===== config.mk =====
export PLATFORM = asap7
export DESIGN_NAME = vram_write_arbiter
export DESIGN_NICKNAME = d
export VERILOG_FILES = /design/src/rtl/vram_pkg.sv /design/src/rtl/vram_fill_seq.sv /design/src/rtl/vram_write_arbiter.sv
export SDC_FILE = /design/constraint.sdc
export NUM_CORES = 1
export LEC_CHECK = 0
export BUFFER_PORTS_ARGS = -buffer_cell BUFx4_ASAP7_75t_R
export CELL_PAD_IN_SITES_DETAIL_PLACEMENT = 1
export CELL_PAD_IN_SITES_GLOBAL_PLACEMENT = 2
export CORE_ASPECT_RATIO = 1.75
export CORE_MARGIN = 0.5
export CORE_UTILIZATION = 30
export CORNER = BC
export DETAILED_ROUTE_END_ITERATION = 10
export PLACE_DENSITY = 0.66
export SYNTH_ARGS = -nofsm -noshare
export SYNTH_HDL_FRONTEND = slang
export SYNTH_HIERARCHICAL = 1
export SYNTH_MINIMUM_KEEP_SIZE = 0
export SYNTH_SLANG_ARGS = --single-unit
export TNS_END_PERCENT = 10

===== constraint.sdc =====
# times in ps, capacitances in fF
create_clock -name CLK -period 430 [get_ports CLK]
set_input_delay 86 -clock CLK [delete_from_list [all_inputs] [get_ports CLK]]
set_output_delay 86 -clock CLK [all_outputs]
set_load 5 [all_outputs]

===== src/rtl/vram_pkg.sv =====
// Shared VRAM geometry, colour/address widths, fill FSM encoding and pixel address helper.
// Used by vram_fill_seq and vram_write_arbiter; see VRAM_WRITE_CLIP_EN in vram_fill_seq.
package vram_pkg;

  localparam int HSIZE   = 256;
  localparam int VSIZE   = 256;
  localparam int COORD_W = 8;
  localparam int COLOR_W = 3;
  localparam int ADDR_W  = $clog2(HSIZE * VSIZE);

  typedef enum logic [1:0] {
    FILL_IDLE = 2'd0,
    FILL_RUN  = 2'd1,
    FILL_DONE = 2'd2
  } fill_state_e;

  function automatic logic [ADDR_W-1:0] pix_addr(input logic [COORD_W-1:0] x,
                                                 input logic [COORD_W-1:0] y);
    return ADDR_W'(int'(y) * HSIZE + int'(x));
  endfunction

endpackage


===== src/rtl/vram_fill_seq.sv =====
// Rectangle-fill sequencer: latches the rectangle, scans it row-major one pixel per grant.
// With VRAM_WRITE_CLIP_EN defined, pixels past the right/bottom edge are scanned but not requested.
module vram_fill_seq
  import vram_pkg::*;
(
  input  logic               clk,
  input  logic               rst,
  input  logic               start,
  input  logic [COORD_W-1:0] x0,
  input  logic [COORD_W-1:0] y0,
  input  logic [COORD_W:0]   w,
  input  logic [COORD_W:0]   h,
  input  logic [COLOR_W-1:0] color,
  input  logic               fill_grant,
  output logic               fill_req,
  output logic [COORD_W-1:0] px,
  output logic [COORD_W-1:0] py,
  output logic [COLOR_W-1:0] fill_color,
  output logic               busy,
  output logic               done
);

  fill_state_e        state_q, state_d;
  logic [COORD_W-1:0] x0_q, x0_d, y0_q, y0_d;
  logic [COORD_W-1:0] cx_q, cx_d, cy_q, cy_d;
  logic [COORD_W:0]   w_q, w_d, h_q, h_d;
  logic [COLOR_W-1:0] color_q, color_d;
  logic               busy_q, busy_d, done_q, done_d;
  logic               run, clip, step, last_x, last_y;

  assign run = (state_q == FILL_RUN);

`ifdef VRAM_WRITE_CLIP_EN
  logic [COORD_W:0] sum_x, sum_y;
  assign sum_x = {1'b0, x0_q} + {1'b0, cx_q};
  assign sum_y = {1'b0, y0_q} + {1'b0, cy_q};
  assign px    = sum_x[COORD_W-1:0];
  assign py    = sum_y[COORD_W-1:0];
  // A clipped pixel still costs one scan cycle, but never reaches the arbiter.
  assign clip  = run && (sum_x[COORD_W] || sum_y[COORD_W]);
`else
  assign px    = x0_q + cx_q;
  assign py    = y0_q + cy_q;
  assign clip  = 1'b0;
`endif

  assign fill_req   = run && !clip;
  assign step       = run && (fill_grant || clip);
  assign last_x     = ({1'b0, cx_q} == w_q - 1'b1);
  assign last_y     = ({1'b0, cy_q} == h_q - 1'b1);
  assign fill_color = color_q;
  assign busy       = busy_q;
  assign done       = done_q;

  always_comb begin
    // NOTE: every variable gets its hold value first so no path leaves it unassigned (no latch).
    state_d = state_q;
    x0_d    = x0_q;
    y0_d    = y0_q;
    w_d     = w_q;
    h_d     = h_q;
    color_d = color_q;
    cx_d    = cx_q;
    cy_d    = cy_q;
    unique case (state_q)
      FILL_IDLE: begin
        if (start && !busy_q) begin
          x0_d    = x0;
          y0_d    = y0;
          w_d     = w;
          h_d     = h;
          color_d = color;
          cx_d    = '0;
          cy_d    = '0;
          state_d = (w == '0 || h == '0) ? FILL_DONE : FILL_RUN;
        end
      end
      FILL_RUN: begin
        if (step) begin
          if (last_x) begin
            cx_d = '0;
            if (last_y) state_d = FILL_DONE;
            else        cy_d    = cy_q + 1'b1;
          end else begin
            cx_d = cx_q + 1'b1;
          end
        end
      end
      FILL_DONE: state_d = FILL_IDLE;
      default:   state_d = FILL_IDLE;
    endcase
    // The done pulse trails the DONE state by a cycle; busy covers it so START stays locked out.
    busy_d = (state_d != FILL_IDLE) || (state_q == FILL_DONE);
    done_d = (state_q == FILL_DONE);
  end

  always_ff @(posedge clk) begin
    if (rst) begin
      // NOTE: sequential state uses <= so every flop samples pre-edge values.
      state_q <= FILL_IDLE;
      x0_q    <= '0;
      y0_q    <= '0;
      w_q     <= '0;
      h_q     <= '0;
      color_q <= '0;
      cx_q    <= '0;
      cy_q    <= '0;
      busy_q  <= 1'b0;
      done_q  <= 1'b0;
    end else begin
      state_q <= state_d;
      x0_q    <= x0_d;
      y0_q    <= y0_d;
      w_q     <= w_d;
      h_q     <= h_d;
      color_q <= color_d;
      cx_q    <= cx_d;
      cy_q    <= cy_d;
      busy_q  <= busy_d;
      done_q  <= done_d;
    end
  end

endmodule


===== src/rtl/vram_write_arbiter.sv =====
// Owns VRAM write port A: arbitrates CPU pixel writes against the fill engine, one registered write per cycle.
// Optional clipping of fill pixels is enabled by defining VRAM_WRITE_CLIP_EN.
module vram_write_arbiter
  import vram_pkg::*;
#(
  parameter int CPU_BURST_MAX = 4
) (
  input  logic               CLK,
  input  logic               I_RESET,
  input  logic               I_CPU_REQ,
  input  logic [COORD_W-1:0] I_CPU_X,
  input  logic [COORD_W-1:0] I_CPU_Y,
  input  logic [COLOR_W-1:0] I_CPU_COLOR,
  output logic               O_CPU_ACK,
  input  logic               I_FILL_START,
  input  logic [COORD_W-1:0] I_FILL_X0,
  input  logic [COORD_W-1:0] I_FILL_Y0,
  input  logic [COORD_W:0]   I_FILL_W,
  input  logic [COORD_W:0]   I_FILL_H,
  input  logic [COLOR_W-1:0] I_FILL_COLOR,
  output logic               O_FILL_BUSY,
  output logic               O_FILL_DONE,
  output logic               O_VRAM_WE,
  output logic [ADDR_W-1:0]  O_VRAM_ADDR,
  output logic [COLOR_W-1:0] O_VRAM_DIN
);

  localparam int                 BURST_W     = $clog2(CPU_BURST_MAX + 1);
  localparam logic [BURST_W-1:0] BURST_LIMIT = BURST_W'(CPU_BURST_MAX);

  logic               fill_req, fill_gnt, cpu_gnt, cpu_req_eff, force_fill;
  logic [COORD_W-1:0] fill_px, fill_py;
  logic [COLOR_W-1:0] fill_color;
  logic               we_q, we_d, ack_q, ack_d;
  logic [ADDR_W-1:0]  addr_q, addr_d;
  logic [COLOR_W-1:0] din_q, din_d;
  logic [BURST_W-1:0] burst_q, burst_d;

  vram_fill_seq u_fill_seq (
    .clk        (CLK),
    .rst        (I_RESET),
    .start      (I_FILL_START),
    .x0         (I_FILL_X0),
    .y0         (I_FILL_Y0),
    .w          (I_FILL_W),
    .h          (I_FILL_H),
    .color      (I_FILL_COLOR),
    .fill_grant (fill_gnt),
    .fill_req   (fill_req),
    .px         (fill_px),
    .py         (fill_py),
    .fill_color (fill_color),
    .busy       (O_FILL_BUSY),
    .done       (O_FILL_DONE)
  );

  // The request still high in its own ACK cycle belongs to the write just made.
  assign cpu_req_eff = I_CPU_REQ && !ack_q;
  assign force_fill  = cpu_req_eff && fill_req && (burst_q == BURST_LIMIT);
  assign cpu_gnt     = cpu_req_eff && !force_fill;
  assign fill_gnt    = fill_req && !cpu_gnt;

  always_comb begin
    burst_d = burst_q;
    if (!fill_req || force_fill) burst_d = '0;
    else if (cpu_gnt)            burst_d = burst_q + 1'b1;

    we_d   = cpu_gnt || fill_gnt;
    ack_d  = cpu_gnt;
    addr_d = addr_q;
    din_d  = din_q;
    if (cpu_gnt) begin
      addr_d = pix_addr(I_CPU_X, I_CPU_Y);
      din_d  = I_CPU_COLOR;
    end else if (fill_gnt) begin
      addr_d = pix_addr(fill_px, fill_py);
      din_d  = fill_color;
    end
  end

  always_ff @(posedge CLK) begin
    if (I_RESET) begin
      we_q    <= 1'b0;
      ack_q   <= 1'b0;
      addr_q  <= '0;
      din_q   <= '0;
      burst_q <= '0;
    end else begin
      we_q    <= we_d;
      ack_q   <= ack_d;
      addr_q  <= addr_d;
      din_q   <= din_d;
      burst_q <= burst_d;
    end
  end

  assign O_VRAM_WE   = we_q;
  assign O_CPU_ACK   = ack_q;
  assign O_VRAM_ADDR = addr_q;
  assign O_VRAM_DIN  = din_q;

endmodule


===== asap7_excerpts/config.mk =====
# Excerpt of asap7/config.mk
# The design's config.mk overrides what is set with ?=.
export DONT_USE_CELLS          = *x1p*_ASAP7* *xp*_ASAP7*
export DONT_USE_CELLS          += SDF* ICG*
export IO_PLACER_H             ?= M4
export IO_PLACER_V             ?= M5
export PLACE_DENSITY ?= 0.60
export MIN_ROUTING_LAYER       ?= M2
export MIN_CLK_ROUTING_LAYER   ?= M4
export MAX_ROUTING_LAYER       ?= M7

===== asap7_excerpts/tech.lef =====
# Excerpt of asap7/lef/asap7_tech_1x_201209.lef
LAYER M1
  TYPE ROUTING ;
  DIRECTION VERTICAL ;
  PITCH 0.036 ;
  WIDTH 0.018 ;
END M1
LAYER M2
  TYPE ROUTING ;
  DIRECTION HORIZONTAL ;
  WIDTH 0.018 ;
  PITCH 0.045 0.036 ;
END M2
LAYER M3
  TYPE ROUTING ;
  DIRECTION VERTICAL ;
  PITCH 0.036 ;
  WIDTH 0.018 ;
END M3
LAYER M4
  TYPE ROUTING ;
  DIRECTION HORIZONTAL ;
  PITCH 0.048 ;
  WIDTH 0.024 ;
END M4
LAYER M5
  TYPE ROUTING ;
  DIRECTION VERTICAL ;
  PITCH 0.048 ;
  WIDTH 0.024 ;
END M5
LAYER M6
  TYPE ROUTING ;
  DIRECTION HORIZONTAL ;
  PITCH 0.064 ;
  WIDTH 0.032 ;
END M6
LAYER M7
  TYPE ROUTING ;
  DIRECTION VERTICAL ;
  PITCH 0.064 ;
  WIDTH 0.032 ;
  TYPE ROUTING ;
  DIRECTION VERTICAL ;
END M7
# Excerpt of asap7/lef/asap7sc7p5t_28_R_1x_220121a.lef
SITE asap7sc7p5t
  CLASS CORE ;
  SIZE 0.054 BY 0.270 ;
END asap7sc7p5t

===== asap7_excerpts/setRC.tcl =====
# Excerpt of asap7/setRC.tcl
# Resistance in kohm and capacitance in fF, per um of wire. Final timing uses extracted values instead.
set_layer_rc -layer M2 -resistance 4.62311E-02 -capacitance 1.84542E-01
set_layer_rc -layer M3 -resistance 3.63251E-02 -capacitance 1.53955E-01
set_layer_rc -layer M4 -resistance 2.03083E-02 -capacitance 1.89434E-01
set_layer_rc -layer M5 -resistance 1.93005E-02 -capacitance 1.71593E-01
set_layer_rc -layer M6 -resistance 1.18619E-02 -capacitance 1.76146E-01
set_layer_rc -layer M7 -resistance 1.25311E-02 -capacitance 1.47030E-01
set_wire_rc -signal -resistance 3.23151E-02 -capacitance 1.73323E-01
set_wire_rc -clock -resistance 5.13971E-02 -capacitance 1.44549E-01

===== asap7_excerpts/cells.lib =====
/* Excerpt of the cell library that the flow read, with its values unchanged. Cells: for some kinds
   of gate, the type with the most total area after synthesis of run 1. Some cells of the worst
   setup path after layout of run 1 are included. Delay tables are given for some arcs of that path,
   cut to the rows and columns near its slews and loads. Further tables are examples, with their
   first few index points only. All files have the units and conditions of the first. Other cells,
   attributes and tables are omitted. */
/* asap7/lib/NLDM/asap7sc7p5t_AO_RVT_FF_nldm_211120.lib.gz */
library (asap7sc7p5t_AO_RVT_FF_nldm_211120) {
  delay_model : table_lookup;
  capacitive_load_unit (1,ff);
  leakage_power_unit : "1pW";
  time_unit : "1ps";
  voltage_unit : "1V";
  nom_temperature : 0;
  nom_voltage : 0.77;
  operating_conditions (PVT_0P77V_0C) {
    process : 1;
    temperature : 0;
    voltage : 0.77;
  }
  lu_table_template (delay_template_7x7_x1) {
    variable_1 : input_net_transition;
    variable_2 : total_output_net_capacitance;
  }
  cell (AO31x2_ASAP7_75t_R) {
    area : 0.23328;
    pin (Y) {
      direction : output;
      function : "(A1 * A2 * A3) + (B)";
      timing () {
        related_pin : "A3";
        timing_sense : positive_unate;
        timing_type : combinational;
        cell_rise (delay_template_7x7_x1) {
          index_1 ("5, 10");
          index_2 ("11.52, 23.04, 46.08");
          values ( \
            "30.7953, 46.1536, 76.6226", \
            "31.5063, 46.8694, 77.3357" \
          );
        }
      }
    }
    pin (A1) {
      direction : input;
      capacitance : 1.23661;
    }
    pin (A2) {
      direction : input;
      capacitance : 1.15767;
    }
    pin (A3) {
      direction : input;
      capacitance : 1.1476;
    }
    pin (B) {
      direction : input;
      capacitance : 0.995971;
    }
  }
}
/* asap7/lib/NLDM/asap7sc7p5t_INVBUF_RVT_FF_nldm_220122.lib.gz */
library (asap7sc7p5t_INVBUF_RVT_FF_nldm_211120) {
  lu_table_template (delay_template_7x7_x1) {
    variable_1 : input_net_transition;
    variable_2 : total_output_net_capacitance;
  }
  cell (INVx1_ASAP7_75t_R) {
    area : 0.04374;
    pin (Y) {
      direction : output;
      function : "!A";
      timing () {
        related_pin : "A";
        timing_sense : negative_unate;
        timing_type : combinational;
        cell_rise (delay_template_7x7_x1) {
          index_1 ("40, 80");
          index_2 ("5.76, 11.52, 23.04");
          values ( \
            "30.6086, 45.8807, 76.0423", \
            "41.2033, 59.6935, 89.9615" \
          );
        }
      }
    }
    pin (A) {
      direction : input;
      capacitance : 0.683716;
    }
  }
}
/* asap7/lib/NLDM/asap7sc7p5t_OA_RVT_FF_nldm_211120.lib.gz */
library (asap7sc7p5t_OA_RVT_FF_nldm_211120) {
  cell (OA211x2_ASAP7_75t_R) {
    area : 0.11664;
    leakage_power () {
      value : 109.87;
    }
    pin (Y) {
      direction : output;
      function : "(A1 * B * C) + (A2 * B * C)";
    }
    pin (A1) {
      direction : input;
      capacitance : 0.541166;
    }
    pin (A2) {
      direction : input;
      capacitance : 0.570419;
    }
    pin (B) {
      direction : input;
      capacitance : 0.437017;
    }
    pin (C) {
      direction : input;
      capacitance : 0.447261;
    }
  }
}
/* asap7/lib/NLDM/asap7sc7p5t_SIMPLE_RVT_FF_nldm_211120.lib.gz */
library (asap7sc7p5t_SIMPLE_RVT_FF_nldm_250407) {
  lu_table_template (delay_template_7x7) {
    variable_1 : input_net_transition;
    variable_2 : total_output_net_capacitance;
  }
  cell (AND4x1_ASAP7_75t_R) {
    area : 0.10206;
    cell_leakage_power : 60.849;
    leakage_power () {
      value : 60.849;
    }
    pin (Y) {
      direction : output;
      function : "(A * B * C * D)";
    }
    pin (A) {
      direction : input;
      capacitance : 0.65759;
    }
    pin (B) {
      direction : input;
      capacitance : 0.613859;
    }
    pin (C) {
      direction : input;
      capacitance : 0.612111;
    }
    pin (D) {
      direction : input;
      capacitance : 0.630056;
    }
  }
  cell (AND5x1_ASAP7_75t_R) {
    area : 0.11664;
    pin (Y) {
      direction : output;
      function : "(A * B * C * D * E)";
      timing () {
        related_pin : "E";
        timing_sense : positive_unate;
        timing_type : combinational;
        cell_rise (delay_template_7x7) {
          index_1 ("10, 20, 40");
          index_2 ("5.76, 11.52, 23.04");
          values ( \
            "43.8972, 59.8088, 90.289", \
            "44.9093, 60.8201, 91.3055", \
            "46.409, 62.3741, 92.8587" \
          );
        }
      }
    }
    pin (A) {
      direction : input;
      capacitance : 0.565781;
    }
    pin (B) {
      direction : input;
      capacitance : 0.521039;
    }
    pin (C) {
      direction : input;
      capacitance : 0.519626;
    }
    pin (D) {
      direction : input;
      capacitance : 0.519304;
    }
    pin (E) {
      direction : input;
      capacitance : 0.560405;
    }
  }
  cell (NAND2x1_ASAP7_75t_R) {
    area : 0.08748;
    pin (Y) {
      direction : output;
      function : "(!A) + (!B)";
      timing () {
        related_pin : "A";
        timing_sense : negative_unate;
        timing_type : combinational;
        cell_fall (delay_template_7x7) {
          index_1 ("10, 20");
          index_2 ("5.76, 11.52");
          values ( \
            "17.006, 28.6087", \
            "19.0134, 30.6546" \
          );
        }
      }
    }
    pin (A) {
      direction : input;
      capacitance : 1.07898;
    }
    pin (B) {
      direction : input;
      capacitance : 1.08055;
    }
  }
  cell (OR2x2_ASAP7_75t_R) {
    area : 0.08748;
    pin (Y) {
      direction : output;
      function : "(A) + (B)";
      timing () {
        related_pin : "B";
        timing_sense : positive_unate;
        timing_type : combinational;
        cell_rise (delay_template_7x7) {
          index_1 ("20, 40");
          index_2 ("5.76, 11.52");
          values ( \
            "24.3099, 32.0981", \
            "28.3038, 36.1642" \
          );
        }
      }
    }
    pin (A) {
      direction : input;
      capacitance : 0.574119;
    }
    pin (B) {
      direction : input;
      capacitance : 0.572042;
    }
  }
}
/* asap7/lib/NLDM/asap7sc7p5t_SEQ_RVT_FF_nldm_220123.lib */
library (asap7sc7p5t_SEQ_RVT_FF_nldm_220123) {
  lu_table_template (delay_template_7x7) {
    variable_1 : input_net_transition;
    variable_2 : total_output_net_capacitance;
  }
  power_lut_template (passive_power_template_7x1) {
    variable_1 : input_transition_time;
  }
  cell (DFFHQNx1_ASAP7_75t_R) {
    area : 0.2916;
    leakage_power () {
      value : 150.698;
    }
    pin (QN) {
      direction : output;
      function : "IQN";
      timing () {
        related_pin : "CLK";
        timing_sense : non_unate;
        timing_type : rising_edge;
        cell_fall (delay_template_7x7) {
          index_1 ("10, 20");
          index_2 ("2.88, 5.76");
          values ( \
            "43.095, 51.954", \
            "45.8049, 54.6668" \
          );
        }
      }
    }
    pin (CLK) {
      direction : input;
      capacitance : 0.52201;
      internal_power () {
        when : "(!D * !QN)";
        fall_power (passive_power_template_7x1) {
          index_1 ("5, 10");
          values ( \
            "0.729938, 0.724046" \
          );
        }
      }
    }
    pin (D) {
      direction : input;
      capacitance : 0.62135;
    }
    ff (IQN,IQNN) {
      clocked_on : "CLK";
      next_state : "!D";
    }
  }
}

# Yosys cells after proc, flatten, opt, wreduce, memory -nomap -nowiden
# Index checks and enable logic that the tools add are counted.
totals:
  reg_bits: 81
  latch_bits: 0
  ram_bits: 0
  mem_bits_ro: 0
  inputBits: 60
  output_inout_bits: 23
  elab_cells: 77
  memories: 0
classes:
  addsub: 9
  multipliers: 0
  div: 0
  magnitude_cmp: 0
  eq_ne: 9
  shift: 0
  muxes: 18
  bitwise: 0
  reduce_logical: 26
ops:
  columns: ["cell", "count"]
  rows:
  - ["$mux W8", 6]
  - ["$add A16 B8 Y16", 2]
  - ["$mux W16", 2]
  - ["$pmux W8 S2", 2]
  - ["$eq A8 B9 Y1", 2]
  - ["$logic_not A9 Y1", 2]
  - ["$sub A9 B1 Y9 const B", 2]
  - ["$add A8 B1 Y8 const B", 2]
  - ["$add A8 B8 Y8", 2]
  - ["$mux W2", 5]
  - ["$logic_and A1 B1 Y1", 7]
  - ["$mux W3", 2]
  - ["$ne A2 B2 Y1 const B", 3]
  - ["$reduce_bool A2 Y1", 3]
  - ["$logic_not A1 Y1", 5]
  - ["$reduce_and A5 Y1", 1]
  - ["$logic_or A1 B1 Y1", 4]
  - ["$pmux W2 S2", 1]
  - ["$add A3 B1 Y3 const B", 1]
  - ["$eq A3 B3 Y1 const B", 1]
  - ["$reduce_and A3 Y1", 1]
  - ["$eq A2 B1 Y1 const B", 1]
  - ["$eq A2 B2 Y1 const B", 1]
  - ["$logic_not A2 Y1", 1]
  - ["3 further kinds", 3]

# Depth between registers and ports, before layout
# Gate-level depths: netlist of run 1.
logic_depth:
  word_depth: 13
  mapped_depth: 16
  depth_no_buf: 15

# Cells and area by module
# Netlist of run 1, hierarchy kept.
modules_own_cells:
  columns: ["module", "instances", "cells_each", "area_each_um2"]
  rows:
  - ["vram_fill_seq", 1, 402, 51.540]
  - ["vram_write_arbiter", 1, 163, 19.668]

# Least setup slack after synthesis of run 1
# OpenSTA, ideal clock, no wires.
synth_timing:
  kind: "register to register"
  start: "reg u_fill_seq.state_q[0]"
  end: "reg u_fill_seq.cy_q[2]"
  setup_time_ps: 15.2
  arrival_ps: 304.7
  required_time_ps: 414.8
  setup_slack_ps: 110.1
  path_stages_with_launch: 14
  path_buffers: 2
  path_cell_list: "DFFHQNx1 > INVx4 > NAND2x1 > INVx1 > AND2x2 > AO31x2 > BUFx3 > AND2x2 > AND3x1 > OR2x2 > BUFx2 > AND2x2 > AND5x1 > AO211x2"
synth_between:
  elab_chain_cells: 10
synth_lines:
  columns: ["element", "line_no", "source"]
  rows:
  - ["start, declared", "vram_fill_seq.sv:23", "fill_state_e state_q, state_d;"]
  - ["start signal, assigned", "vram_fill_seq.sv:111", "state_q <= state_d;"]
  - ["$eq A2 B1 Y1 (*)", "vram_fill_seq.sv:31", "assign run = (state_q == FILL_RUN);"]
  - ["via fill_req", "vram_write_arbiter.sv:31", "logic fill_req, fill_gnt, cpu_gnt, cpu_req_eff, force_fill;"]
  - ["$logic_and A1 B1 Y1 (2 in series)", "vram_write_arbiter.sv:59", "assign force_fill = cpu_req_eff && fill_req && (burst_q == BURST_LIMIT);"]
  - ["$logic_not A1 Y1", "vram_write_arbiter.sv:60", "assign cpu_gnt = cpu_req_eff && !force_fill;"]
  - ["$logic_and A1 B1 Y1", "vram_write_arbiter.sv:60", null]
  - ["$logic_not A1 Y1", "vram_write_arbiter.sv:61", "assign fill_gnt = fill_req && !cpu_gnt;"]
  - ["$logic_and A1 B1 Y1 (*)", "vram_write_arbiter.sv:61", null]
  - ["via fill_gnt", "vram_write_arbiter.sv:31", null]
  - ["$logic_and A1 B1 Y1 (*)", "vram_fill_seq.sv:48", "assign step = run && (fill_grant || clip);"]
  - ["$ne A2 B2 Y1 (no source line) (*)", null, null]
  - ["$reduce_and A5 Y1 (no source line) (*)", null, null]
  - ["end signal, assigned", "vram_fill_seq.sv:118", "cy_q <= cy_d;"]
  - ["end, declared", "vram_fill_seq.sv:25", "logic [COORD_W-1:0] cx_q, cx_d, cy_q, cy_d;"]
# Mark *: on every way through the listed nets, which the timed path passes. The rest lies on a longest branch.
# A chain may end at the register's enable or synchronous reset.

# Worst setup path after layout of run 1
# Ends and elaborated chain as after synthesis.

# Use of the excerpt's cells after synthesis of run 1
synth_cells_by_type:
  columns: ["lib_cell", "count", "total_area_um2"]
  rows:
  - ["DFFHQNx1", 81, 23.620]
  - ["OA211x2", 42, 4.899]
  - ["AND4x1", 43, 4.389]
  - ["INVx1", 83, 3.630]
  - ["NAND2x1", 31, 2.712]
  - ["OR2x2", 24, 2.100]
  - ["AO31x2", 2, 0.467]
  - ["AND5x1", 1, 0.117]
  - ["types not in the excerpt (32)", 258, 29.277]
  - ["all cells", 565, 71.209]

# Cell delays on the worst setup path of the routed design of run 1
# Extracted parasitics: loads include the wires, and delays are computed at the effective capacitance, not at the whole load.
layout_path_start:
  kind: "register to register"
  launch_clock_arrival_ps: 49.7
layout_arcs:
  columns: ["lib_cell", "arc", "edge_in_out", "wire_delay_in_ps", "in_slew_ps", "load_fF", "arc_delay_ps", "t_out_ps"]
  rows:
  - ["DFFHQNx1", "CLK to QN", "rise to fall", 0.0, 19.3, 4.23, 49.6, 99.3]
  - ["INVx4", "A to Y", "fall to rise", 0.3, 32.5, 3.49, 10.7, 110.3]
  - ["NAND2x1", "A to Y", "rise to fall", 0.2, 13.1, 8.67, 23.0, 133.5]
  - ["INVx1", "A to Y", "fall to rise", 0.4, 47.1, 7.10, 35.7, 169.7]
  - ["AND2x2", "B to Y", "rise to rise", 1.1, 52.0, 1.18, 23.1, 193.9]
  - ["AO31x2", "A3 to Y", "rise to rise", 0.1, 8.7, 15.04, 34.9, 228.9]
  - ["AND2x2", "B to Y", "rise to rise", 1.3, 52.2, 1.89, 24.3, 254.6]
  - ["AND3x1", "C to Y", "rise to rise", 0.2, 10.9, 4.15, 28.3, 283.0]
  - ["OR2x2", "B to Y", "rise to rise", 0.3, 30.1, 6.76, 27.4, 310.7]
  - ["AND2x2", "A to Y", "rise to rise", 0.6, 24.6, 2.46, 19.6, 331.0]
  - ["AND5x1", "E to Y", "rise to rise", 0.3, 11.8, 1.07, 31.1, 362.4]
  - ["AO211x2", "C to Y", "rise to rise", 0.1, 14.3, 0.66, 17.2, 379.7]
layout_path_end:
  arrival_ps: 379.8
  required_time_ps: 471.9
  setup_slack_ps: 92.1

==> out/qor.yml, run 1 <==
place:
  placement.io_buffers: 82
  dp_hpwl_um: 1220
  placed_cell_area_um2: 81.0
  place_congestion: 0.550
sta:
  finalSetupViolations: 0
  worst-slew-pin-transition_ps: 114
  layout_worst_path_cycle_share_pct: 78.6
  setup-tns-final_ps: 0
  final_period_minus_worst_setup_slack_ps: 338
  finalClockSkew_ps: 4.10
  max_freq_mhz: 2960
  slew_viol_final: 0
  rsz0062_at_grt: "no"
  timing_hold_violations_final: 0
  relSlewSlack_pct: 64.5
global_routing:
  grt.overflow.total: 0
  grt_first_pass_wirelength_um: 2520
  via_count_of_the_first_global_routing_pass: 5035
  pin_count_of_the_biggest_net_entering_global_routing: 42
  gr_usage_total_pct: 7.42
drt:
  vias: 4979
  drt_drc_violations_left: 0
  detail_route.wl_per_cell_um: 2.00
  detailedRoute.firstPassIterationCount: 3
  detail_route.iter0.violations: 130
  drt-vias-per-instance: 6.37
  post_detailed_routing_wire_length_um: 1560
  detail-route-antenna-nets: 0
  detailroute.wirelength.m4_um: 70
  wl_m2_um: 593
  top_signal_layer_used: "M5"
  route.m3.wl_um: 850
critical_path:
  startpoint_type: "flip-flop"
  timing.critical_path.arrival_ps: 380
  timing.setup.critical_path_class: "flip-flop to flip-flop"
  largest_fanout_on_the_critical_path: 20
  cp-startpoint: "u_fill_seq/state_q[0]"
  critical_path_required_ps: 472
  regToRegStartpoint: "u_fill_seq/state_q[0]"
  worst_setup_path_end_kind: "flip-flop"
pwr:
  power.internal_mw: 0.532
  vdd.ir_drop.worst_mv: 2.00
  power_per_cell_area_nw_per_um2: 9300
  pwr-share-seq_pct: 44.8
  power.share.combinational_pct: 30.3
  total_net_switching_power_mw: 0.237
  power_frac_clock_pct: 24.8
  power.switching_fraction_pct: 30.9
  leakagePower_nw: 53.9
clock_tree:
  cts-buffers-inserted: 9
  htree_num_levels: 3
  cts-root-to-sink-buffers: 2
  cts_setup_buffers: 0
  clock-sinks: 81
  cts_root_buf: "BUFx4_ASAP7_75t_R"
  tritoncts: "built"
  worst_skew_pair.late_latency_ps: 51
  cts-resized-gates: 0
  worst_setup_hold_path_clk_slew_ps: 19
  post_cts_hold_fix_bufs: 0
yosys:
  synth-warning-count: 33
  ys_async_sr_fraction_pct: 0
  syn-mean-instance-area_um2: 0.126
  syn_area_um2: 71.2
  yosysSeqAreaShare_pct: 33.2
  syn-num-nets: 634
  unique_masters_post_synth: 40
  yosys_most_used_dff: "DFFHQNx1_ASAP7_75t_R"
  yosys_register_bits: 81
  syn-instance-count: 565
finish:
  nNetsFinal: 696
  design_area_um2: 82.7
  drive_above_1_share_pct: 41.9
  area_growth_syn_to_layout_pct: 16.2
  fillerInstances: 1350
  sequential_cell_area_um2: 23.6
  multiInputGateArea_um2: 40.5
  post-route-util_pct: 35.3
  num_antenna_cells: 0
worst_hold_path:
  hold_start: "u_fill_seq/state_q[0]"
  hold_path_class: "flip-flop to flip-flop"
floorplan:
  die-area_um2: 270
  initial_cell_density_of_the_core_pct: 30.4
  die_width_um: 12.6
  die_h_um: 21.4
  boundaryPins: 83
  rows: 75
  placeable_core_area_um2: 234
run:
  max_cap_viol_count: 0
outcome:
  result_of_the_run: "finished clean"
## cell families after synthesis
logic type	count (synthesis)	synth area share, %
AO/OA/AOI/OAI	92	15.8
XOR/XNOR	32	7.23
flip-flops	81	33.2
buffers and inverters	119	9.95
AND/OR/NAND/NOR	226	30.1
adder cells (fa/ha/maj)	15	3.69
## critical path, stage by stage (launching register included)
cell and delay (ps):
DFFHQNx1_ASAP7_75t_R 50, INVx4_ASAP7_75t_R 11, NAND2x1_ASAP7_75t_R 23, INVx1_ASAP7_75t_R 36
AND2x2_ASAP7_75t_R 23, AO31x2_ASAP7_75t_R 35, AND2x2_ASAP7_75t_R 24, AND3x1_ASAP7_75t_R 28
OR2x2_ASAP7_75t_R 27, AND2x2_ASAP7_75t_R 20, AND5x1_ASAP7_75t_R 31, AO211x2_ASAP7_75t_R 17
## synth_stat cells (2+ instances only)
cell                   n  share of area (%)
OR4x2_ASAP7_75t_R      2               0.33
AND2x2_ASAP7_75t_R    18                2.2
FAx1_ASAP7_75t_R       9                2.6
XOR2x2_ASAP7_75t_R    10                2.3
BUFx12f_ASAP7_75t_R    2               0.74
OA21x2_ASAP7_75t_R     5               0.72
AO21x2_ASAP7_75t_R     3               0.43
OR2x2_ASAP7_75t_R     24                2.9
MAJx2_ASAP7_75t_R      6                1.1
DFFHQNx1_ASAP7_75t_R  81                 33
OA211x2_ASAP7_75t_R   42                6.9
AND3x1_ASAP7_75t_R    17                2.1
OR3x1_ASAP7_75t_R     23                2.8
BUFx6f_ASAP7_75t_R     4               0.82
AOI21x1_ASAP7_75t_R    9                1.5
NAND2x1_ASAP7_75t_R   31                3.8
AO211x2_ASAP7_75t_R    3               0.98
INVx1_ASAP7_75t_R     83                5.1
AOI211x1_ASAP7_75t_R   3               0.74
AO31x2_ASAP7_75t_R     2               0.66
BUFx2_ASAP7_75t_R     21                2.1
OR3x2_ASAP7_75t_R     19                2.7
AND4x1_ASAP7_75t_R    43                6.2
OAI21x1_ASAP7_75t_R    9                1.5
OA31x2_ASAP7_75t_R     2               0.61
NOR2x1_ASAP7_75t_R    33                4.1
AND5x2_ASAP7_75t_R     2               0.82
OR4x1_ASAP7_75t_R      9                1.3
AND4x2_ASAP7_75t_R     2               0.33
AO21x1_ASAP7_75t_R    12                1.5
XNOR2x2_ASAP7_75t_R   21                4.7
BUFx3_ASAP7_75t_R      7               0.86
## through the flow
step | hold WS, ps | instances | total power [mW] | worst slack [ps]
2_1_floorplan | 47.3 | 565 | 0.549 | 110
3_3_place_gp | 49.1 | 766 | 0.589 | 96.1
3_5_place_dp | 50.0 | 766 | 0.591 | 89.7
4_1_cts | 48.9 | 782 | 0.775 | 91.2
5_1_grt | 50.9 | 782 | 0.794 | 78.0
6_report | 49.7 | 782 | 0.769 | 92.1
## path summary, 6_finish.rpt
path,endpoint,slack (ps),cells past startpoint
worst max-delay path,u_fill_seq/cy_q[2],92,11
worst min-delay path,u_fill_seq/done,50,1
worst max register to register,u_fill_seq/cy_q[2],92,11
worst min register to register,u_fill_seq/done,50,1
## layout by cell type, fill, tap and decap left out, types with 2 or more instances in the layout
cell type and count:
AND2x2_ASAP7_75t_R 18, AND3x1_ASAP7_75t_R 17, AND4x1_ASAP7_75t_R 43, AND4x2_ASAP7_75t_R 2, AND5x2_ASAP7_75t_R 2, AO211x2_ASAP7_75t_R 3
AO21x1_ASAP7_75t_R 12, AO21x2_ASAP7_75t_R 3, AO31x2_ASAP7_75t_R 2, AOI211x1_ASAP7_75t_R 3, AOI21x1_ASAP7_75t_R 9, BUFx2_ASAP7_75t_R 2
BUFx3_ASAP7_75t_R 3, BUFx4_ASAP7_75t_R 91, BUFx4f_ASAP7_75t_R 3, DFFHQNx1_ASAP7_75t_R 81, FAx1_ASAP7_75t_R 9, INVx1_ASAP7_75t_R 83
MAJx2_ASAP7_75t_R 6, NAND2x1_ASAP7_75t_R 31, NOR2x1_ASAP7_75t_R 33, OA211x2_ASAP7_75t_R 42, OA21x2_ASAP7_75t_R 5, OA31x2_ASAP7_75t_R 2
OAI21x1_ASAP7_75t_R 9, OR2x2_ASAP7_75t_R 24, OR3x1_ASAP7_75t_R 23, OR3x2_ASAP7_75t_R 19, OR4x1_ASAP7_75t_R 9, OR4x2_ASAP7_75t_R 2
XNOR2x2_ASAP7_75t_R 21, XOR2x2_ASAP7_75t_R 10
## registers in the layout (all words and copies together), names as in the netlist, 2 cells and up
signal,flops
O_VRAM_ADDR,16
u_fill_seq/h_q,9
u_fill_seq/w_q,9
u_fill_seq/cx_q,8
u_fill_seq/cy_q,8
u_fill_seq/x0_q,8
u_fill_seq/y0_q,8
O_VRAM_DIN,3
burst_q,3
u_fill_seq/fill_color,3
u_fill_seq/state_q,2
## final cells by class
cell class / count / share of cell area [%]
Timing Repair Buffer: 86 / 10.6
Inverter: 84 / 4.49
Clock inverter: 1 / 0.0881
Clock buffer: 15 / 1.99
Sequential cell: 81 / 28.6
Multi-Input combinational cell: 365 / 49.0
Tap cell: 150 / 5.29
## power by group through the flow
stage	Sequential, mW	Clock, mW	Combinational [mW]
finish	0.345	0.191	0.233
detailed placement	0.356	0	0.235
global route	0.347	0.203	0.245
CTS	0.345	0.193	0.236
global placement	0.356	0	0.234
floorplan	0.351	0	0.199
## layer usage
layer / up-vias / track usage, %
M2: 2753 / 14.6
M3: 161 / 16.4
M1: 2020 / -
M5: 0 / 2.61
M7: - / 0
M6: 0 / 0
M4: 45 / 2.19
Power figures use the tool's default switching activity.
==> run 2: changes to the inputs <==
--- a/config.mk
+++ b/config.mk
@@ -13,7 +13,7 @@
 export CORE_UTILIZATION = 30
 export CORNER = BC
 export DETAILED_ROUTE_END_ITERATION = 10
-export PLACE_DENSITY = 0.66
+export PLACE_DENSITY = 0.68
 export SYNTH_ARGS = -nofsm -noshare
 export SYNTH_HDL_FRONTEND = slang
 export SYNTH_HIERARCHICAL = 1
==> constraint.sdc (replaced) <==
# times in ps, capacitances in fF
create_clock -name CLK -period 280 [get_ports CLK]
set_input_delay 56 -clock CLK [delete_from_list [all_inputs] [get_ports CLK]]
set_output_delay 56 -clock CLK [all_outputs]
set_load 5 [all_outputs]
==> run 2 against run 1 <==
The flow now finishes with violations (setup timing). Cell area is 2.4% higher. Clock power up 63%. Die area unchanged. Flip-flop and latch count unchanged. Hold slack lost 18 ps. Critical path type unchanged. Via count decreased by 0.92%. Global-route usage is 0.23 points lower. Worst setup slack worse by 120 ps. Critical path depth up 4.
==> out/qor.yml, run 2 (synthesized netlist as in run 1, its figures left out) <==
outcome:
  result_of_the_run: "finished, violations left"
  failed_checks: "setup timing"
floorplan:
  die_h_um: 21.4
  rows: 75
  initial_cell_density_of_the_core_pct: 30.4
  die-area_um2: 270
  boundaryPins: 83
  placeable_core_area_um2: 234
  die_width_um: 12.6
sta:
  setup-tns-final_ps: -23.1
  finalClockSkew_ps: 3.26
  finalSetupViolations: 1
  final_period_minus_worst_setup_slack_ps: 303
  rsz0062_at_grt: "yes"
  slew_viol_final: 0
  relSlewSlack_pct: 74.4
  post-route-worst-setup-slack_ps: -23.1
  hold_ws_ps: 31.4
  layout_worst_path_cycle_share_pct: 108
  max_freq_mhz: 3300
  worst-slew-pin-transition_ps: 82.1
  timing_hold_violations_final: 0
clock_tree:
  cts-buffers-inserted: 9
  clock-sinks: 81
  tritoncts: "built"
  worst_skew_pair.late_latency_ps: 49
  cts_root_buf: "BUFx4_ASAP7_75t_R"
  htree_num_levels: 3
  cts-resized-gates: 0
  cts-root-to-sink-buffers: 2
  worst_setup_hold_path_clk_slew_ps: 18
  cts_setup_buffers: 0
pwr:
  power_per_cell_area_nw_per_um2: 14300
  total_power_mw: 1.21
  vdd.ir_drop.worst_mv: 3.49
  leakagePower_nw: 56.5
finish:
  drive_above_1_share_pct: 44.2
  flip_flop_count_of_the_largest_register_all_copies_and_words_added: 16
  design_area_um2: 84.7
  mostFrequentLayoutCells: "BUFx4_ASAP7_75t_R, DFFHQNx1_ASAP7_75t_R, INVx1_ASAP7_75t_R"
  num_antenna_cells: 0
  area_growth_syn_to_layout_pct: 18.9
  most_common_cell_after_layout_fill_and_taps_aside: "BUFx4_ASAP7_75t_R"
  nNetsFinal: 716
  post-route-util_pct: 36.2
  final-instance-count-excl-fill: 800
  fillerInstances: 1403
critical_path:
  rr_worst_depth: 15
  critical-path-top-delay-family: "adder cells"
  crit_buf_inv: 4
  critical_path_required_ps: 321
  cp_num_cells: 15
  worst_setup_path_end_kind: "flip-flop"
  reg2reg_setup_slack_ps: -23
  worstSetupEndpoint: "O_VRAM_ADDR[7]"
  slowest_stage: "DFFHQNx1_ASAP7_75t_R"
  timing.setup.critical_path_class: "flip-flop to flip-flop"
  endpoint_of_the_most_critical_register_to_register_path: "O_VRAM_ADDR[7]"
  critical_path.cell_chain: "NOR2x2, FAx1, INVx1, FAx1, INVx1, FAx1, INVx1, FAx1, INVx1, FAx1, FAx1, XNOR2x2, XNOR2x2, AND4x1, OR3x2"
  startpoint_type: "flip-flop"
  critical_path.max_stage_delay_ps: 46
  largest_fanout_on_the_critical_path: 2
  timing.critical_path.arrival_ps: 344
  cp-startpoint: "u_fill_seq/x0_q[0]"
  regToRegStartpoint: "u_fill_seq/x0_q[0]"
  crit_path_frequent_cell: "FAx1_ASAP7_75t_R"
global_routing:
  layer_carrying_the_most_global_route_usage: "M3"
  grt_use_m3_pct: 16.7
  grt_util_m2_pct: 13.9
  pin_count_of_the_biggest_net_entering_global_routing: 41
  grt_first_pass_wirelength_um: 2500
  grt.overflow.total: 0
  gr_usage_total_pct: 7.18
  groute.layer.m4.usage_pct: 1.45
  via_count_of_the_first_global_routing_pass: 5347
place:
  placement.setup.worst_slack_ps: -28.0
  dp.cells: 786
  place_congestion: 0.518
  placed_cell_area_um2: 82.9
  placement.io_buffers: 82
  dp_hpwl_um: 1210
drt:
  drt-vias-per-instance: 6.17
  detail-route-antenna-nets: 0
  vias: 4933
  detailedRoute.firstPassIterationCount: 4
  detail_route.wl_per_cell_um: 1.89
  drt_drc_violations_left: 0
  post_detailed_routing_wire_length_um: 1510
  detail_route.iter0.violations: 98
worst_hold_path:
  hold_path_class: "input pin to flip-flop"
run:
  max_cap_viol_count: 0
run 2: cell count changes in the layout (fill, tap and decap cells not counted), moves of 2 or more:
| cell | previous run | this run |
|---|---|---|
| BUFx12_ASAP7_75t_R | 1 | 3 |
| INVx1_ASAP7_75t_R | 83 | 81 |
| BUFx2_ASAP7_75t_R | 2 | 0 |
| INVx2_ASAP7_75t_R | 0 | 2 |
| BUFx4f_ASAP7_75t_R | 3 | 1 |
| BUFx3_ASAP7_75t_R | 3 | 23 |
run 2: layout make-up:
class	instances	area (um2)	area share, %
Inverter	84	3.75	4.42
Clock inverter	1	0.0729	0.0861
Tap cell	150	4.37	5.16
Timing Repair Buffer	106	10.5	12.4
Clock buffer	13	1.74	2.05
Sequential cell	81	23.6	27.9
Multi-Input combinational cell	365	40.6	48.0
run 2: worst min path at each step:
| stage | end | cells past startpoint | from | slack [ps] |
|---|---|---|---|---|
| after floorplan | u_fill_seq/done | 1 | u_fill_seq/state_q[0] | 47 |
| after global placement | u_fill_seq/done | 1 | u_fill_seq/state_q[0] | 49 |
| after detailed placement | u_fill_seq/done | 1 | u_fill_seq/state_q[0] | 50 |
| after CTS | u_fill_seq/state_q[1] | 2 | I_RESET | 29 |
| after global routing | u_fill_seq/y0_q[4] | 2 | I_FILL_Y0[4] | 28 |
| final | u_fill_seq/state_q[1] | 2 | I_RESET | 31 |
run 2: report_power, final:
group | switching, mW | internal [mW] | total (mW)
sequential | 0.0354 | 0.491 | 0.526
combinational | 0.176 | 0.198 | 0.373
clock | 0.153 | 0.159 | 0.312
run 2: repair_timing:
action	in CTS	in global routing
hold buffers	0	0
pin swaps	2	0
endpoints found under the setup margin	2	2
run 2: routing by layer:
layer  wire length, um  share of wire (%)  vias up
M2                 572                 38     2685
M4                  60                4.0       36
M6                   0                  0        0
M1                   -                  -     2058
M7                   0                  0        -
M5                  38                2.5        0
M3                 838                 55      154
==> run 3: changes to the inputs <==
--- a/config.mk
+++ b/config.mk
@@ -12,8 +12,9 @@
 export CORE_MARGIN = 0.5
 export CORE_UTILIZATION = 30
 export CORNER = BC
+export CTS_CLUSTER_SIZE = 40
 export DETAILED_ROUTE_END_ITERATION = 10
-export PLACE_DENSITY = 0.68
+export PLACE_DENSITY_LB_ADDON = 0.12
 export SYNTH_ARGS = -nofsm -noshare
 export SYNTH_HDL_FRONTEND = slang
 export SYNTH_HIERARCHICAL = 1
==> run 3 against run 2 <==
The run still ends with setup timing unresolved. Hold slack worse by 1.1 ps. Non-clock buffer count down 1. Clock skew up 0.47 ps. Flip-flop and latch count unchanged. First-iteration DRC count down 8.2%. Core utilization down 0.14 points. Register-to-register slack better by 2 ps. Critical endpoint unchanged. Largest power group unchanged.
==> out/qor.yml, run 3 (synthesized netlist as in run 1, its figures left out) <==
outcome:
  result_of_the_run: "finished, violations left"
  failed_checks: "setup timing"
clock_tree:
  cts-root-to-sink-buffers: 2
  clock-sinks: 81
  cts-resized-gates: 0
  htree_num_levels: 3
  cts-buffers-inserted: 9
  cts_setup_buffers: 0
  worst_skew_pair.late_latency_ps: 49
  cts_root_buf: "BUFx4_ASAP7_75t_R"
  worst_setup_hold_path_clk_slew_ps: 20
  post_cts_hold_fix_bufs: 0
  tritoncts: "built"
drt:
  vias: 4991
  drt-vias-per-instance: 6.24
  drt_drc_violations_left: 0
  detailedRoute.firstPassIterationCount: 2
  detail_route.wl_per_cell_um: 1.97
  post_detailed_routing_wire_length_um: 1580
  detail-route-antenna-nets: 0
  detail_route.iter0.violations: 90
finish:
  num_antenna_cells: 0
  fillerInstances: 1388
  final-instance-count-excl-fill: 800
  mostFrequentLayoutCells: "BUFx4_ASAP7_75t_R, DFFHQNx1_ASAP7_75t_R, INVx1_ASAP7_75t_R"
  post-route-util_pct: 36.0
  area_growth_syn_to_layout_pct: 18.5
  nNetsFinal: 715
  drive_above_1_share_pct: 44.2
  flip_flop_count_of_the_largest_register_all_copies_and_words_added: 16
  most_common_cell_after_layout_fill_and_taps_aside: "BUFx4_ASAP7_75t_R"
critical_path:
  critical-path-top-delay-family: "adder cells"
  crit_path_frequent_cell: "FAx1_ASAP7_75t_R"
  worst_setup_path_end_kind: "flip-flop"
  cp-startpoint: "u_fill_seq/cx_q[0]"
  timing.critical_path.arrival_ps: 342
  largest_fanout_on_the_critical_path: 2
  endpoint_of_the_most_critical_register_to_register_path: "O_VRAM_ADDR[7]"
  timing.setup.critical_path_class: "flip-flop to flip-flop"
  critical_path.cell_chain: "NOR2x2, FAx1, INVx1, FAx1, INVx1, FAx1, INVx1, FAx1, INVx1, FAx1, FAx1, XNOR2x2, XNOR2x2, AND4x1, OR3x2"
  critical_path.max_stage_delay_ps: 46
  worstSetupEndpoint: "O_VRAM_ADDR[7]"
  regToRegStartpoint: "u_fill_seq/cx_q[0]"
  rr_worst_depth: 15
  critical_path_required_ps: 321
  slowest_stage: "DFFHQNx1_ASAP7_75t_R"
  startpoint_type: "flip-flop"
  crit_buf_inv: 4
  cp_num_cells: 15
  reg2reg_setup_slack_ps: -21
floorplan:
  die_width_um: 12.6
  die_h_um: 21.4
  rows: 75
  boundaryPins: 83
  die-area_um2: 270
  placeable_core_area_um2: 234
  initial_cell_density_of_the_core_pct: 30.4
sta:
  slew_viol_final: 0
  final_period_minus_worst_setup_slack_ps: 301
  finalClockSkew_ps: 3.73
  max_freq_mhz: 3320
  worst-slew-pin-transition_ps: 92.9
  finalSetupViolations: 1
  post-route-worst-setup-slack_ps: -21.0
  setup-tns-final_ps: -21.0
  relSlewSlack_pct: 71.0
  rsz0062_at_grt: "yes"
  timing_hold_violations_final: 0
  layout_worst_path_cycle_share_pct: 108
global_routing:
  via_count_of_the_first_global_routing_pass: 5167
  pin_count_of_the_biggest_net_entering_global_routing: 44
  gr_usage_total_pct: 7.47
  grt_first_pass_wirelength_um: 2570
  grt.overflow.total: 0
pwr:
  leakagePower_nw: 56.1
  vdd.ir_drop.worst_mv: 2.27
  total_power_mw: 1.18
  power_per_cell_area_nw_per_um2: 13900
run:
  max_cap_viol_count: 0
place:
  placement.setup.worst_slack_ps: -27.8
  dp_hpwl_um: 1230
  placement.io_buffers: 82
  place_congestion: 0.535
  dp.cells: 785
worst_hold_path:
  hold_path_class: "input pin to flip-flop"
[run 3: cell count changes in the layout (fill, tap and decap cells not counted)]
cell,delta
INVx3_ASAP7_75t_R,+1
BUFx3_ASAP7_75t_R,-1
BUFx2_ASAP7_75t_R,+2
BUFx12_ASAP7_75t_R,-2
[run 3: worst min path at each step]
stage	from	endpoint	slack [ps]	cells after the start
after global placement	u_fill_seq/state_q[0]	u_fill_seq/done	48	1
after floorplan	u_fill_seq/state_q[0]	u_fill_seq/done	47	1
after CTS	I_FILL_Y0[7]	u_fill_seq/y0_q[7]	28	2
final	I_FILL_Y0[4]	u_fill_seq/y0_q[4]	30	2
after detailed placement	u_fill_seq/state_q[0]	u_fill_seq/done	50	1
after global routing	I_FILL_H[4]	u_fill_seq/h_q[4]	28	2
[run 3: layer usage]
metal / track usage (%) / routed length [um] / part of all wire, %
M7: 0 / 0 / 0
M3: 17.4 / 874 / 55
M6: 0 / 0 / 0
M2: 14.7 / 599 / 38
M5: 2.35 / 39 / 2.5
M4: 1.42 / 63 / 4.0
[run 3: per-stage QoR]
step	area, um2	hold WS, ps
2_1_floorplan	71.4	47.3
3_3_place_gp	82.8	48.4
3_5_place_dp	82.8	50.0
4_1_cts	84.4	28.3
5_1_grt	84.4	27.8
6_report	84.4	30.4
[run 3: timing repair]
action	CTS	global route
endpoints found under the setup margin	2	2
endpoints found under the hold margin	0	0
pin swaps	3	0
[run 3: power by group]
| group | internal (mW) | leakage, nW | switching (mW) | total, mW |
|---|---|---|---|---|
| clock network | 0.122 | 1.19 | 0.154 | 0.276 |
| registers | 0.491 | 13.2 | 0.0363 | 0.527 |
| logic | 0.197 | 41.7 | 0.176 | 0.374 |
| total | 0.810 | 56.1 | 0.366 | 1.18 |
[run 3: area by class of cell]
class	count	area, um2	share of cell area (%)
clock inverters	2	0.146	0.173
multi-input cells	365	40.6	48.2
inverters	84	3.75	4.44
well taps	150	4.37	5.18
repair buffers	105	10.4	12.4
flip-flops and latches	81	23.6	28.0
clock buffers	13	1.41	1.68
[run 3: worst register-to-register path, stage by stage, from the launching register on]
cell and delay (ps):
DFFHQNx1_ASAP7_75t_R 46, NOR2x2_ASAP7_75t_R 13, FAx1_ASAP7_75t_R 17, INVx1_ASAP7_75t_R 12, FAx1_ASAP7_75t_R 17, INVx1_ASAP7_75t_R 12
FAx1_ASAP7_75t_R 17, INVx1_ASAP7_75t_R 12, FAx1_ASAP7_75t_R 17, INVx1_ASAP7_75t_R 12, FAx1_ASAP7_75t_R 22, FAx1_ASAP7_75t_R 21
XNOR2x2_ASAP7_75t_R 25, XNOR2x2_ASAP7_75t_R 20, AND4x1_ASAP7_75t_R 19, OR3x2_ASAP7_75t_R 13
